### src/rtl/id_ex_stage_pkg.sv
// Shared ALU control encodings and operand-forward select codes.
// Imported by the ALU and by the ID/EX stage.
package id_ex_stage_pkg;

    localparam int unsigned ALU_CTRL_W = 16;

    localparam logic [ALU_CTRL_W-1:0] ALU_NOP = 16'h0000;
    localparam logic [ALU_CTRL_W-1:0] ALU_ADD = 16'h0001;
    localparam logic [ALU_CTRL_W-1:0] ALU_SUB = 16'h0002;
    localparam logic [ALU_CTRL_W-1:0] ALU_AND = 16'h0004;
    localparam logic [ALU_CTRL_W-1:0] ALU_OR  = 16'h0008;
    localparam logic [ALU_CTRL_W-1:0] ALU_XOR = 16'h0010;

    typedef enum logic [1:0] {
        FWD_REG   = 2'd0,
        FWD_EXMEM = 2'd1,
        FWD_WB    = 2'd2
    } fwd_sel_e;

    // x0 is hard-wired zero, so it never counts as a producer match.
    function automatic logic fwd_hit(
        input logic       we,
        input logic [4:0] rd,
        input logic [4:0] rs
    );
        return we && (rd != 5'd0) && (rd == rs);
    endfunction

endpackage

### src/rtl/id_ex_stage_operand_forward.sv
// Per-source-register forward select and mux.
// EX/MEM result wins over MEM/WB result.
module operand_forward
    import id_ex_stage_pkg::*;
#(
    parameter int XLEN = 32
) (
    input  logic [4:0]      i_rsAddr,
    input  logic [XLEN-1:0] i_regData,
    input  logic            i_exMemRegWrite,
    input  logic [4:0]      i_exMemRdAddr,
    input  logic [XLEN-1:0] i_exMemResult,
    input  logic            i_wbRegWrite,
    input  logic [4:0]      i_wbRdAddr,
    input  logic [XLEN-1:0] i_wbResult,
    output logic [XLEN-1:0] o_data
);

    fwd_sel_e w_sel;

    always_comb begin
        w_sel = FWD_REG;
        if (fwd_hit(i_exMemRegWrite, i_exMemRdAddr, i_rsAddr)) begin
            w_sel = FWD_EXMEM;
        end else if (fwd_hit(i_wbRegWrite, i_wbRdAddr, i_rsAddr)) begin
            w_sel = FWD_WB;
        end
    end

    always_comb begin
        o_data = i_regData;
        unique case (w_sel)
            FWD_EXMEM: o_data = i_exMemResult;
            FWD_WB:    o_data = i_wbResult;
            FWD_REG:   o_data = i_regData;
            default:   o_data = i_regData;
        endcase
    end

endmodule

### src/rtl/id_ex_stage.sv
// ID/EX pipeline register with load-use stall and operand forwarding.
// ALU operands are driven combinationally from the held instruction.
module id_ex_stage
    import id_ex_stage_pkg::*;
#(
    parameter int XLEN   = 32,
    parameter int CTRL_W = 16
) (
    input  logic              clk,
    input  logic              rst,
    input  logic              inValid,
    output logic              inReady,
    input  logic [XLEN-1:0]   inPc,
    input  logic [XLEN-1:0]   inRs1Data,
    input  logic [XLEN-1:0]   inRs2Data,
    input  logic [XLEN-1:0]   inImm,
    input  logic [4:0]        inRs1Addr,
    input  logic [4:0]        inRs2Addr,
    input  logic [4:0]        inRdAddr,
    input  logic [CTRL_W-1:0] inAluCtrl,
    input  logic              inUsePc,
    input  logic              inUseImm,
    input  logic              inRegWrite,
    input  logic              inMemRead,
    input  logic              inMemWrite,
    input  logic              flush,
    input  logic              exMemRegWrite,
    input  logic [4:0]        exMemRdAddr,
    input  logic [XLEN-1:0]   exMemResult,
    input  logic              wbRegWrite,
    input  logic [4:0]        wbRdAddr,
    input  logic [XLEN-1:0]   wbResult,
    output logic              outValid,
    input  logic              outReady,
    output logic [XLEN-1:0]   aluA,
    output logic [XLEN-1:0]   aluB,
    output logic [CTRL_W-1:0] aluCtrl,
    output logic [XLEN-1:0]   outPc,
    output logic [XLEN-1:0]   outStoreData,
    output logic [4:0]        outRdAddr,
    output logic              outRegWrite,
    output logic              outMemRead,
    output logic              outMemWrite
);

    logic              r_valid;
    logic [XLEN-1:0]   r_pc;
    logic [XLEN-1:0]   r_rs1Data;
    logic [XLEN-1:0]   r_rs2Data;
    logic [XLEN-1:0]   r_imm;
    logic [4:0]        r_rs1Addr;
    logic [4:0]        r_rs2Addr;
    logic [4:0]        r_rdAddr;
    logic [CTRL_W-1:0] r_aluCtrl;
    logic              r_usePc;
    logic              r_useImm;
    logic              r_regWrite;
    logic              r_memRead;
    logic              r_memWrite;

    logic              w_hazard;
    logic              w_xfer;
    logic [XLEN-1:0]   w_fwdRs1;
    logic [XLEN-1:0]   w_fwdRs2;
    logic [XLEN-1:0]   w_capRs1;
    logic [XLEN-1:0]   w_capRs2;

    // A held load cannot feed a dependent yet; stall it one cycle.
    assign w_hazard = r_valid && r_memRead && (r_rdAddr != 5'd0) && inValid
                   && ((inRs1Addr == r_rdAddr) || (inRs2Addr == r_rdAddr));
    assign inReady  = (!r_valid || outReady) && !w_hazard;
    assign w_xfer   = inValid && inReady;

    assign w_capRs1 = fwd_hit(wbRegWrite, wbRdAddr, inRs1Addr)
                    ? wbResult : inRs1Data;
    assign w_capRs2 = fwd_hit(wbRegWrite, wbRdAddr, inRs2Addr)
                    ? wbResult : inRs2Data;

    operand_forward #(.XLEN(XLEN)) u_fwd_rs1 (
        .i_rsAddr        (r_rs1Addr),
        .i_regData       (r_rs1Data),
        .i_exMemRegWrite (exMemRegWrite),
        .i_exMemRdAddr   (exMemRdAddr),
        .i_exMemResult   (exMemResult),
        .i_wbRegWrite    (wbRegWrite),
        .i_wbRdAddr      (wbRdAddr),
        .i_wbResult      (wbResult),
        .o_data          (w_fwdRs1)
    );

    operand_forward #(.XLEN(XLEN)) u_fwd_rs2 (
        .i_rsAddr        (r_rs2Addr),
        .i_regData       (r_rs2Data),
        .i_exMemRegWrite (exMemRegWrite),
        .i_exMemRdAddr   (exMemRdAddr),
        .i_exMemResult   (exMemResult),
        .i_wbRegWrite    (wbRegWrite),
        .i_wbRdAddr      (wbRdAddr),
        .i_wbResult      (wbResult),
        .o_data          (w_fwdRs2)
    );

    always_ff @(posedge clk or posedge rst) begin
        if (rst) begin
            r_valid    <= 1'b0;
            r_pc       <= '0;
            r_rs1Data  <= '0;
            r_rs2Data  <= '0;
            r_imm      <= '0;
            r_rs1Addr  <= '0;
            r_rs2Addr  <= '0;
            r_rdAddr   <= '0;
            r_aluCtrl  <= CTRL_W'(ALU_NOP);
            r_usePc    <= 1'b0;
            r_useImm   <= 1'b0;
            r_regWrite <= 1'b0;
            r_memRead  <= 1'b0;
            r_memWrite <= 1'b0;
        end else if (flush) begin
            r_valid <= 1'b0;
        end else if (w_xfer) begin
            r_valid    <= 1'b1;
            r_pc       <= inPc;
            r_rs1Data  <= w_capRs1;
            r_rs2Data  <= w_capRs2;
            r_imm      <= inImm;
            r_rs1Addr  <= inRs1Addr;
            r_rs2Addr  <= inRs2Addr;
            r_rdAddr   <= inRdAddr;
            r_aluCtrl  <= inAluCtrl;
            r_usePc    <= inUsePc;
            r_useImm   <= inUseImm;
            r_regWrite <= inRegWrite;
            r_memRead  <= inMemRead;
            r_memWrite <= inMemWrite;
        end else if (outReady || !r_valid) begin
            r_valid <= 1'b0;
        end else begin
            // Stalled: absorb producers now so none retire unseen.
            r_rs1Data <= w_fwdRs1;
            r_rs2Data <= w_fwdRs2;
        end
    end

    assign outValid     = r_valid;
    assign aluA         = r_usePc  ? r_pc  : w_fwdRs1;
    assign aluB         = r_useImm ? r_imm : w_fwdRs2;
    assign aluCtrl      = r_aluCtrl;
    assign outPc        = r_pc;
    assign outStoreData = w_fwdRs2;
    assign outRdAddr    = r_rdAddr;
    assign outRegWrite  = r_regWrite;
    assign outMemRead   = r_memRead;
    assign outMemWrite  = r_memWrite;

endmodule

### config.mk
export PLATFORM = asap7
export DESIGN_NAME = id_ex_stage
export DESIGN_NICKNAME = d
export VERILOG_FILES = /design/src/rtl/id_ex_stage_pkg.sv /design/src/rtl/id_ex_stage_operand_forward.sv /design/src/rtl/id_ex_stage.sv
export SDC_FILE = /design/constraint.sdc
export NUM_CORES = 1
export LEC_CHECK = 0
export BUFFER_PORTS_ARGS = -buffer_cell BUFx3_ASAP7_75t_R
export CORE_MARGIN = 1
export CORE_UTILIZATION = 35
export CORNER = BC
export CTS_CLUSTER_DIAMETER = 50
export CTS_CLUSTER_SIZE = 14
export DETAILED_ROUTE_END_ITERATION = 12
export MAX_ROUTING_LAYER = M5
export PLACE_DENSITY = 0.67
export RECOVER_POWER = 100
export REMOVE_ABC_BUFFERS = 1
export SYNTH_ARGS = -nofsm -noshare
export SYNTH_HDL_FRONTEND = slang
export SYNTH_SLANG_ARGS = --single-unit
### constraint.sdc
# times in ps, capacitances in fF
create_clock -name clk -period 450 [get_ports clk]
set_input_delay 90 -clock clk [delete_from_list [all_inputs] [get_ports clk]]
set_output_delay 90 -clock clk [all_outputs]
set_load 0.5 [all_outputs]
==> flow_metrics.tcl, run 1 <==
set metrics [dict create \
    crit_path_max_fanout 33 \
    synth-xor-area-share_pct 3.78 \
    timing.rr.start "outRdAddr[2]" \
    synth_cell_types 41 \
    syn_avg_cell_area_um2 0.129 \
    start_util_pct 35.4 \
    clk_pin_slew_worst_paths_ps 10 \
    syn_to_final_growth_pct 22.6 \
    crit_path_end_kind "primary output" \
    synth_top_area_share_pct 33.3 \
    synth_commonest_cells "OA21x2, DFFASRHQNx1, INVx1" \
    whs_path_depth 2 \
    synth_comb_area_leader "compound AO/OA/AOI/OAI gates" \
    routed_wl_mm 6.71 \
    multi_input_area_um2 106 \
    violations "max-capacitance violations, max-slew violations" \
    n_antenna_cell 0 \
    fp.dieH_um 25.2 \
    final.fill_count 2747 \
    drv_slew 59 \
    synth_largest_area_cell "DFFASRHQNx1" \
    ioPinCount 399 \
    die_w_um 25.2 \
    place_area_um2 226 \
    maxCapViolCount 1 \
    setup_tns_ps 0 \
    timing.rr.end "r_imm[17]" \
    vias_per_cell 8.02 \
    wl_m4_um 760 \
    peakVddDrop_v 0.00377 \
    grt_first_pass_wirelength_mm 9.57 \
    fin_nets 2171 \
    post_drt_wl_per_cell_um 3.18 \
    layout-drive-gt1-share_pct 48.7 \
    io_buffers 398 \
    drc 0 \
    first_pass_iters 4 \
    via_count 16900 \
    cts_tree "built" \
    grtUsageTotal_pct 16.3 \
    die_area_um2 633 \
    r2r_slack_ps 15 \
    max_freq_mhz 2280 \
    post-dp-hpwl_mm 4.51 \
    dp_slack_ps 15.7 \
    grt_pass1_vias 15500 \
    cts_hold_buffers 0 \
    drt_first_iter_violations 407 \
    setup_viol 0 \
    fin_crit_sh_pct 97.4 \
    seq_area_frac_synth_pct 33.3 \
    critical_path_class "in -> out" \
    yosysWarningCount 1 \
    ctsResizeCount 0 \
    finClkSkew_ps 6.75 \
    cp_data_arrival_time_ps 348 \
    synth_area_leaders "DFFASRHQNx1, OA21x2, OR2x2" \
    p_per_area_mw_per_mm2 10200 \
    clockBufferDepth 2 \
    start_kind "input port" \
    synth_cells 1451 \
    setup_ws_ps 11.7 \
    synth_area_um2 188 \
    insertion_delay_ps 63 \
    tightest_slew_ps 422 \
    fin_crit_ps 438 \
    cts-root-buf "BUFx8" \
    synthSimpleGateAreaFrac_pct 22.4 \
    final_area_um2 230 \
    postCtsSetupBuffers 0 \
    max_slew_margin_pct -31.9 \
    ant_nets 0 \
    r2r_cells 6 \
    cts_buffers 17 \
    wl_m3_mm 3.12 \
    synth.most_common_cell "OA21x2" \
    whs_endpoint "r_imm[2]" \
    required_ps 360 \
    rows 85 \
    hold_viol_final 0 \
    rsz0062_at_grt "false" \
    status "complete, but fails checks" \
    gp_congestion 0.662 \
    synthArstFlopShare_pct 100 \
    grt.overflow.total 0 \
    core_um2 530 \
    synth_compound_area_share_pct 30.5 \
    grt_max_degree 87 \
    yosys.area_share.adder_pct 0 \
    ys_seq_elements 165 \
    htreeDepth 4 \
    drt-m2-wl_mm 2.42 \
    leakagePower_nw 126 \
    hp-class "in -> reg" \
    min-delay-start "inImm[2]" \
    synth_top_flop_cell "DFFASRHQNx1" \
    regArea_um2 62.5 \
    cts.sinks 165 \
]
## flip-flops by register name, indices dropped and copies added, names as in the netlist, 5 cells and up
signal and flops:
r_rs1Data 32, outPc 32, r_rs1Addr 5, r_rs2Data 32
r_imm 32, aluCtrl 16, r_rs2Addr 5, outRdAddr 5
## critical path: stages
cell and delay [ps]:
BUFx3 16, OR5x2 49, AND2x4 34, NAND2x2 58, AO221x1 38, AND3x1 20, AO21x2 13, BUFx3 12
## final cells by class
type / instances / share of cell area (%)
multi-input combinational: 989 / 46.0
timing repair buffer: 429 / 15.6
tie: 165 / 3.14
sequential: 165 / 27.2
inverter: 159 / 3.02
clock buffer: 26 / 2.73
tap: 170 / 2.16
clock inverter: 6 / 0.235
## layer usage
| metal | global-route usage [%] | vias to the layer above | part of all wire [%] |
|---|---|---|---|
| M4 | 4.97 | 341 | 11 |
| M5 | 5.34 | 0 | 6.1 |
| M1 | - | 5877 | - |
| M2 | 27.0 | 9224 | 36 |
| M6 | - | 0 | 0 |
| M3 | 24.3 | 1468 | 46 |
| M7 | - | - | 0 |
## per-stage QoR
| step | total power [mW] | cells | hold WS [ps] | utilization, % |
|---|---|---|---|---|
| after floorplan | 1.38 | 1478 | 46.9 | - |
| after global routing | 2.42 | 2109 | 36.6 | 43.4 |
| after detailed placement | 1.75 | 2077 | 47.9 | 42.7 |
| after CTS | 2.41 | 2109 | 35.5 | 43.9 |
| final | 2.34 | 2109 | 40.3 | 43.4 |
| after global placement | 1.74 | 2077 | 47.8 | 42.7 |
## cell usage in the layout, fill, tap and decap left out, types with 34 or more instances in the layout
| cell | synthesis | layout |
|---|---|---|
| OA21x2 | 197 | 197 |
| BUFx3 | 36 | 274 |
| AND5x1 | 36 | 36 |
| BUFx2 | 79 | 154 |
| AND3x1 | 122 | 122 |
| AO21x1 | 110 | 110 |
| NOR2x1 | 38 | 39 |
| OR2x2 | 124 | 124 |
| TIEHIx1 | 1 | 165 |
| INVx1 | 158 | 159 |
| DFFASRHQNx1 | 165 | 165 |
| OR3x1 | 59 | 59 |
| AND2x2 | 32 | 34 |
## cells by family (layout without fill, tap and decap cells)
kind of cell,after synthesis,after routing
flip-flops,165,165
AO/OA/AOI/OAI,492,492
AND/OR/NAND/NOR,454,454
other,1,165
XOR/XNOR,43,43
buffers and inverters,296,620
## power by group
group	internal [mW]	switching, mW	leakage [nW]	total [mW]
clock network	0.395	0.255	6.50	0.650
registers	0.618	0.0566	19.7	0.675
logic	0.565	0.454	100	1.02
total	1.58	0.766	126	2.34
## how the worst max path moves through the flow
stage	from	end	slack (ps)	cells past startpoint
finish	wbRdAddr[1]	aluB[15]	12	8
global route	outRdAddr[2]	r_imm[20]	4	6
CTS	wbRdAddr[1]	aluB[18]	15	8
detailed placement	wbRdAddr[1]	aluB[18]	16	8
global placement	wbRdAddr[1]	aluB[18]	20	8
floorplan	exMemRdAddr[3]	aluA[10]	-18	5
No activity file was read; power rests on OpenSTA's default activity.
==> run 2, diff against run 1 <==
Settings changed: SYNTH_HIERARCHICAL set to 1, SYNTH_MINIMUM_KEEP_SIZE set to 0.
==> run 2 against run 1 <==
The run now ends clean. Global-route usage down 0.43 points. Hold slack better by 6.1 ps. Via count up 8.9%. Synthesized cell count up 8.5%. Die area up 5.4%. Total power down 2.4%. Critical path depth up 1. Sequential power down 5.0%. Sequential share of layout area down 1.3 points. Register-to-register slack better by 81 ps. Utilization down 0.089 points. Clock skew up 0.21 ps. Critical path type is now reg -> out. Largest power group unchanged.
==> flow_metrics.tcl, run 2 <==
set metrics [dict create \
    status "finished, final reports clean" \
    final_common_cell "BUFx3" \
    drv_slew 0 \
    wl_m3_mm 3.21 \
    fin_crit_ps 424 \
    n_antenna_cell 0 \
    timing.rr.end "outPc[21]" \
    gp_congestion 0.635 \
    io_buffers 398 \
    synth_cell_types 28 \
    synth_commonest_cells "INVx1, OR4x1, DFFASRHQNx1, OA21x2, AND3x1" \
    r2r_slack_ps 96 \
    wl_m4_um 883 \
    required_ps 360 \
    place_area_um2 237 \
    syn_avg_cell_area_um2 0.126 \
    critical_path_class "reg -> out" \
    yosysWarningCount 34 \
    peakVddDrop_v 0.00317 \
    cts_hold_buffers 0 \
    grt_max_degree 94 \
    ys_seq_elements 165 \
    crit_path_max_fanout 32 \
    r2r_cells 6 \
    whs_path_depth 3 \
    cp_data_arrival_time_ps 334 \
    rows 87 \
    timing.rr.start "outRdAddr[4]" \
    via_count 18400 \
    drt_first_iter_violations 360 \
    leakagePower_nw 125 \
    synth_area_leaders "DFFASRHQNx1, OR4x1, OA21x2" \
    min-delay-start "inPc[23]" \
    drt-m2-wl_mm 2.45 \
    grt_pass1_vias 16700 \
    routed_wl_mm 6.91 \
    fp.dieH_um 25.8 \
    whs_endpoint "outPc[23]" \
    insertion_delay_ps 64 \
    crit_path_end_kind "primary output" \
    setup_ws_ps 25.5 \
    synth.most_common_cell "INVx1" \
    fin_crit_sh_pct 94.3 \
    tightest_slew_ps 315 \
    core_um2 558 \
    synth_top_flop_cell "DFFASRHQNx1" \
    power_mw 2.29 \
    setup_viol 0 \
    p_per_area_mw_per_mm2 9470 \
    rsz0062_at_grt "false" \
    final_area_um2 242 \
    max_freq_mhz 2360 \
    hold_viol_final 0 \
    syn_to_final_growth_pct 21.6 \
    synthArstFlopShare_pct 100 \
    cts.sinks 165 \
    maxCapViolCount 0 \
    htreeDepth 4 \
    vias_per_cell 8.28 \
    start_kind "flop" \
    synth_cells 1575 \
    first_pass_iters 4 \
    post-dp-hpwl_mm 4.67 \
    drc 0 \
    grt.overflow.total 0 \
    seq_area_frac_synth_pct 31.5 \
    cts_buffers 17 \
    synth_largest_area_cell "DFFASRHQNx1" \
    grtUsageTotal_pct 15.9 \
    cts-root-buf "BUFx8" \
    die_area_um2 667 \
    ctsResizeCount 0 \
    hp-class "in -> reg" \
    post_drt_wl_per_cell_um 3.10 \
    finClkSkew_ps 6.97 \
    ioPinCount 399 \
    postCtsSetupBuffers 0 \
    fin_nets 2282 \
    final.fill_count 2878 \
    ant_nets 0 \
    final_cell_mix "BUFx3, INVx1, BUFx2, OR4x1" \
    start_util_pct 35.6 \
    cts_tree "built" \
    dp_slack_ps 58.1 \
    grt_first_pass_wirelength_mm 10.0 \
    max_slew_margin_pct 1.49 \
    synth_top_area_share_pct 31.5 \
    synth_area_um2 199 \
    layout-drive-gt1-share_pct 40.9 \
    clockBufferDepth 2 \
    die_w_um 25.8 \
    clk_pin_slew_worst_paths_ps 14 \
    holdWs_ps 46.4 \
]
-- run 2: layout make-up --
cell class              count  area (µm²)  area share [%]
tie cells                 165        7.22            2.99
repair buffers            456        37.8            15.7
flip-flops and latches    165        62.5            25.9
inverters                 236        10.3            4.28
clock inverters            14        2.01           0.833
multi-input cells         996         111            46.0
clock buffers              18        5.48            2.27
well taps                 174        5.07            2.10
-- run 2: critical path, cell delays in order (launching register included) --
cell,delay [ps]
DFFASRHQNx1,39
INVx1,21
XNOR2x2,25
AND5x1,29
BUFx2,52
AND3x1,28
OA31x2,24
AND2x2,16
AO21x1,12
BUFx2,14
-- run 2: logic make-up (layout without fill, tap and decap cells) --
family                    Yosys count  after routing  share of synthesized area (%)
xor gates and xnor gates           44             44                           3.58
AOI/OAI and AO/OA                 495            495                           30.6
DFF                               165            165                           31.5
buffers and inverters             413            724                           12.7
other                               1            165                         0.0220
and+or+nand+nor                   457            457                           21.6
-- run 2: report_power, final --
part	switching [mW]	internal, mW	total [mW]
logic	0.464	0.517	0.982
registers	0.0321	0.609	0.641
clock network	0.286	0.378	0.664
-- run 2: how the worst max path moves through the flow --
stage,endpoint,from,slack [ps]
floorplan,inReady,inRs2Addr[2],-73
global placement,aluA[12],wbRdAddr[3],59
detailed placement,aluA[0],exMemRdAddr[2],58
CTS,aluA[0],r_rs1Addr[0],32
global route,aluA[12],r_rs1Addr[0],14
finish,aluB[11],r_rs2Addr[2],26
-- run 2: layer usage --
layer / up-vias / track usage, % / share of wire, %
M7: - / - / 0
M3: 1663 / 23.4 / 46
M4: 292 / 4.42 / 13
M2: 10100 / 27.7 / 36
M6: 0 / - / 0
M5: 0 / 4.42 / 5.2
M1: 6394 / - / -
-- run 2: stage by stage --
stage          setup TNS, ps  utilization, %  cells
3_5_place_dp               0            42.5   2191
6_report                   0            43.3   2224
3_3_place_gp               0            42.5   2191
4_1_cts                    0            43.8   2223
2_1_floorplan          -5463               -   1562
5_1_grt                    0            43.3   2224
==> run 3, diff against run 2 <==
Settings changed: GPL_TIMING_DRIVEN set to 0.
==> run 3 against run 2 <==
The flow now finishes with violations (negative setup slack). Critical path type is now in -> reg. First-iteration DRC count up 3.9%. Flip-flop and latch count unchanged. Sequential share of layout area decreased by 0.51 points. Register-to-register slack worse by 55 ps. Critical path depth down 3. Cell area is 2.0% higher. Global-route usage grew 0.67 points. Routed wire length up 4.8%. Total power up 2.3%. Final cell count down 0.40%. Largest power group unchanged. Clock power increased by 1%. Combinational power rose by 4%.
==> flow_metrics.tcl, run 3 (synthesis results as in run 2) <==
set metrics [dict create \
    final_common_cell "BUFx3" \
    grt.overflow.total 0 \
    cts_tree "built" \
    cts.sinks 165 \
    cts_buffers 17 \
    post_drt_wl_per_cell_um 3.27 \
    htreeDepth 4 \
    rsz0062_at_grt "false" \
    core_um2 558 \
    cp_data_arrival_time_ps 506 \
    grt_pass1_vias 16600 \
    crit_slowest_cell "INVx2" \
    drc 0 \
    post-dp-hpwl_mm 4.63 \
    syn_to_final_growth_pct 24.1 \
    fp.dieH_um 25.8 \
    clockBufferDepth 2 \
    cts_hold_buffers 0 \
    hp-class "reg -> reg" \
    peakVddDrop_v 0.00285 \
    crit_family "buffers and inverters" \
    clk_pin_slew_worst_paths_ps 10 \
    maxCapViolCount 0 \
    leakagePower_nw 133 \
    power_mw 2.34 \
    fin_crit_sh_pct 103 \
    crit_chain "BUFx3 > INVx2 > OA21x2 > NAND2x1 > BUFx2 > AO32x1" \
    n_antenna_cell 0 \
    critical_path_class "in -> reg" \
    p_per_area_mw_per_mm2 9490 \
    grt_first_pass_wirelength_mm 10.4 \
    worst-path-buf-inv 3 \
    ioPinCount 399 \
    die_w_um 25.8 \
    start_kind "input port" \
    start_util_pct 35.6 \
    required_ps 493 \
    io_buffers 398 \
    crit_path_end_kind "flop" \
    fin_util_pct 44.2 \
    violations "negative setup slack" \
    vias_per_cell 8.46 \
    rows 87 \
    max_freq_mhz 2160 \
    slowest_delay_ps 82 \
    fin_crit_ps 463 \
    via_count 18700 \
    layout-drive-gt1-share_pct 41.0 \
    die_area_um2 667 \
    grt_max_degree 102 \
    cts-root-buf "BUFx8" \
    finClkSkew_ps 5.89 \
    drt_first_iter_violations 374 \
    setup_tns_ps -247 \
    setup_ws_ps -13.3 \
    gp_congestion 0.619 \
    first_pass_iters 4 \
    crit_path_max_fanout 101 \
    setup_viol 28 \
    final_cell_mix "BUFx3, INVx1, OR4x1" \
    tightest_slew_ps 292 \
    hold_viol_final 0 \
    ant_nets 0 \
    fin_nets 2274 \
    insertion_delay_ps 63 \
    max_slew_margin_pct 8.61 \
    routed_wl_mm 7.23 \
    status "complete, but fails checks" \
    grtUsageTotal_pct 16.6 \
    drv_slew 0 \
]
## run 3: final cells by class
type                       count  area [µm²]
clock buffer                  25        6.47
clock inverter                 6       0.496
fill                        2834         312
inverter                     236        10.4
multi-input combinational   1000         112
sequential                   165        62.5
tap                          174        5.07
tie                          165        7.22
timing repair buffer         444        42.1
## run 3: power by group
| group | leakage [nW] | switching (mW) | total [mW] | internal (mW) |
|---|---|---|---|---|
| clock | 6.74 | 0.259 | 0.673 | 0.414 |
| combinational | 106 | 0.471 | 1.02 | 0.546 |
| sequential | 19.9 | 0.0405 | 0.650 | 0.610 |
## run 3: final timing paths
| check | endpoint | startpoint | depth (start not counted) | slack, ps |
|---|---|---|---|---|
| setup / recovery | r_rs1Data[16] | flush | 6 | -13 |
| hold / removal | r_rs1Data[28] | r_rs1Data[28] | 2 | 47 |
| setup reg to reg | r_imm[28] | outRdAddr[4] | 6 | 41 |
| hold reg to reg | r_rs1Data[28] | r_rs1Data[28] | 2 | 47 |
| max in group asynchronous | r_rs1Data[13] | rst | 4 | 143 |
| min in group asynchronous | outPc[8] | rst | 2 | 83 |
## run 3: timing repair
| item | CTS | global route |
|---|---|---|
| endpoints found under the setup margin | 96 | 34 |
| setup buffers | 11 | 6 |
| resized for setup | 10 | 1 |
| pin swaps | 6 | 1 |
| gates cloned | 4 | 0 |
## run 3: metrics by stage
step           instance area (µm²)  std cells  hold WS [ps]  worst slack, ps
2_1_floorplan                  191       1562          44.9            -72.9
3_3_place_gp                   231       2134          46.2             -290
3_5_place_dp                   239       2163          46.5             -114
4_1_cts                        249       2209          37.5             1.15
5_1_grt                        246       2215          48.1            0.299
6_report                       246       2215          46.9            -13.3
## run 3: layer usage
layer,track usage (%),routed length [µm],vias to the layer above,part of all wire [%]
M6,-,0,0,0
M7,-,0,-,0
M1,-,-,6388,-
M2,29.1,2600,10300,36
M5,4.68,405,0,5.6
M3,24.4,3330,1797,46
M4,4.33,894,300,12
## run 3: worst register-to-register path, delay by kind of cell, from the launching register on
kind	cells	stage delay [ps]
AO/OA/AOI/OAI	2	141
flip-flops	1	52
AND/OR/NAND/NOR	2	140
XOR/XNOR	1	30
buffers and inverters	1	37
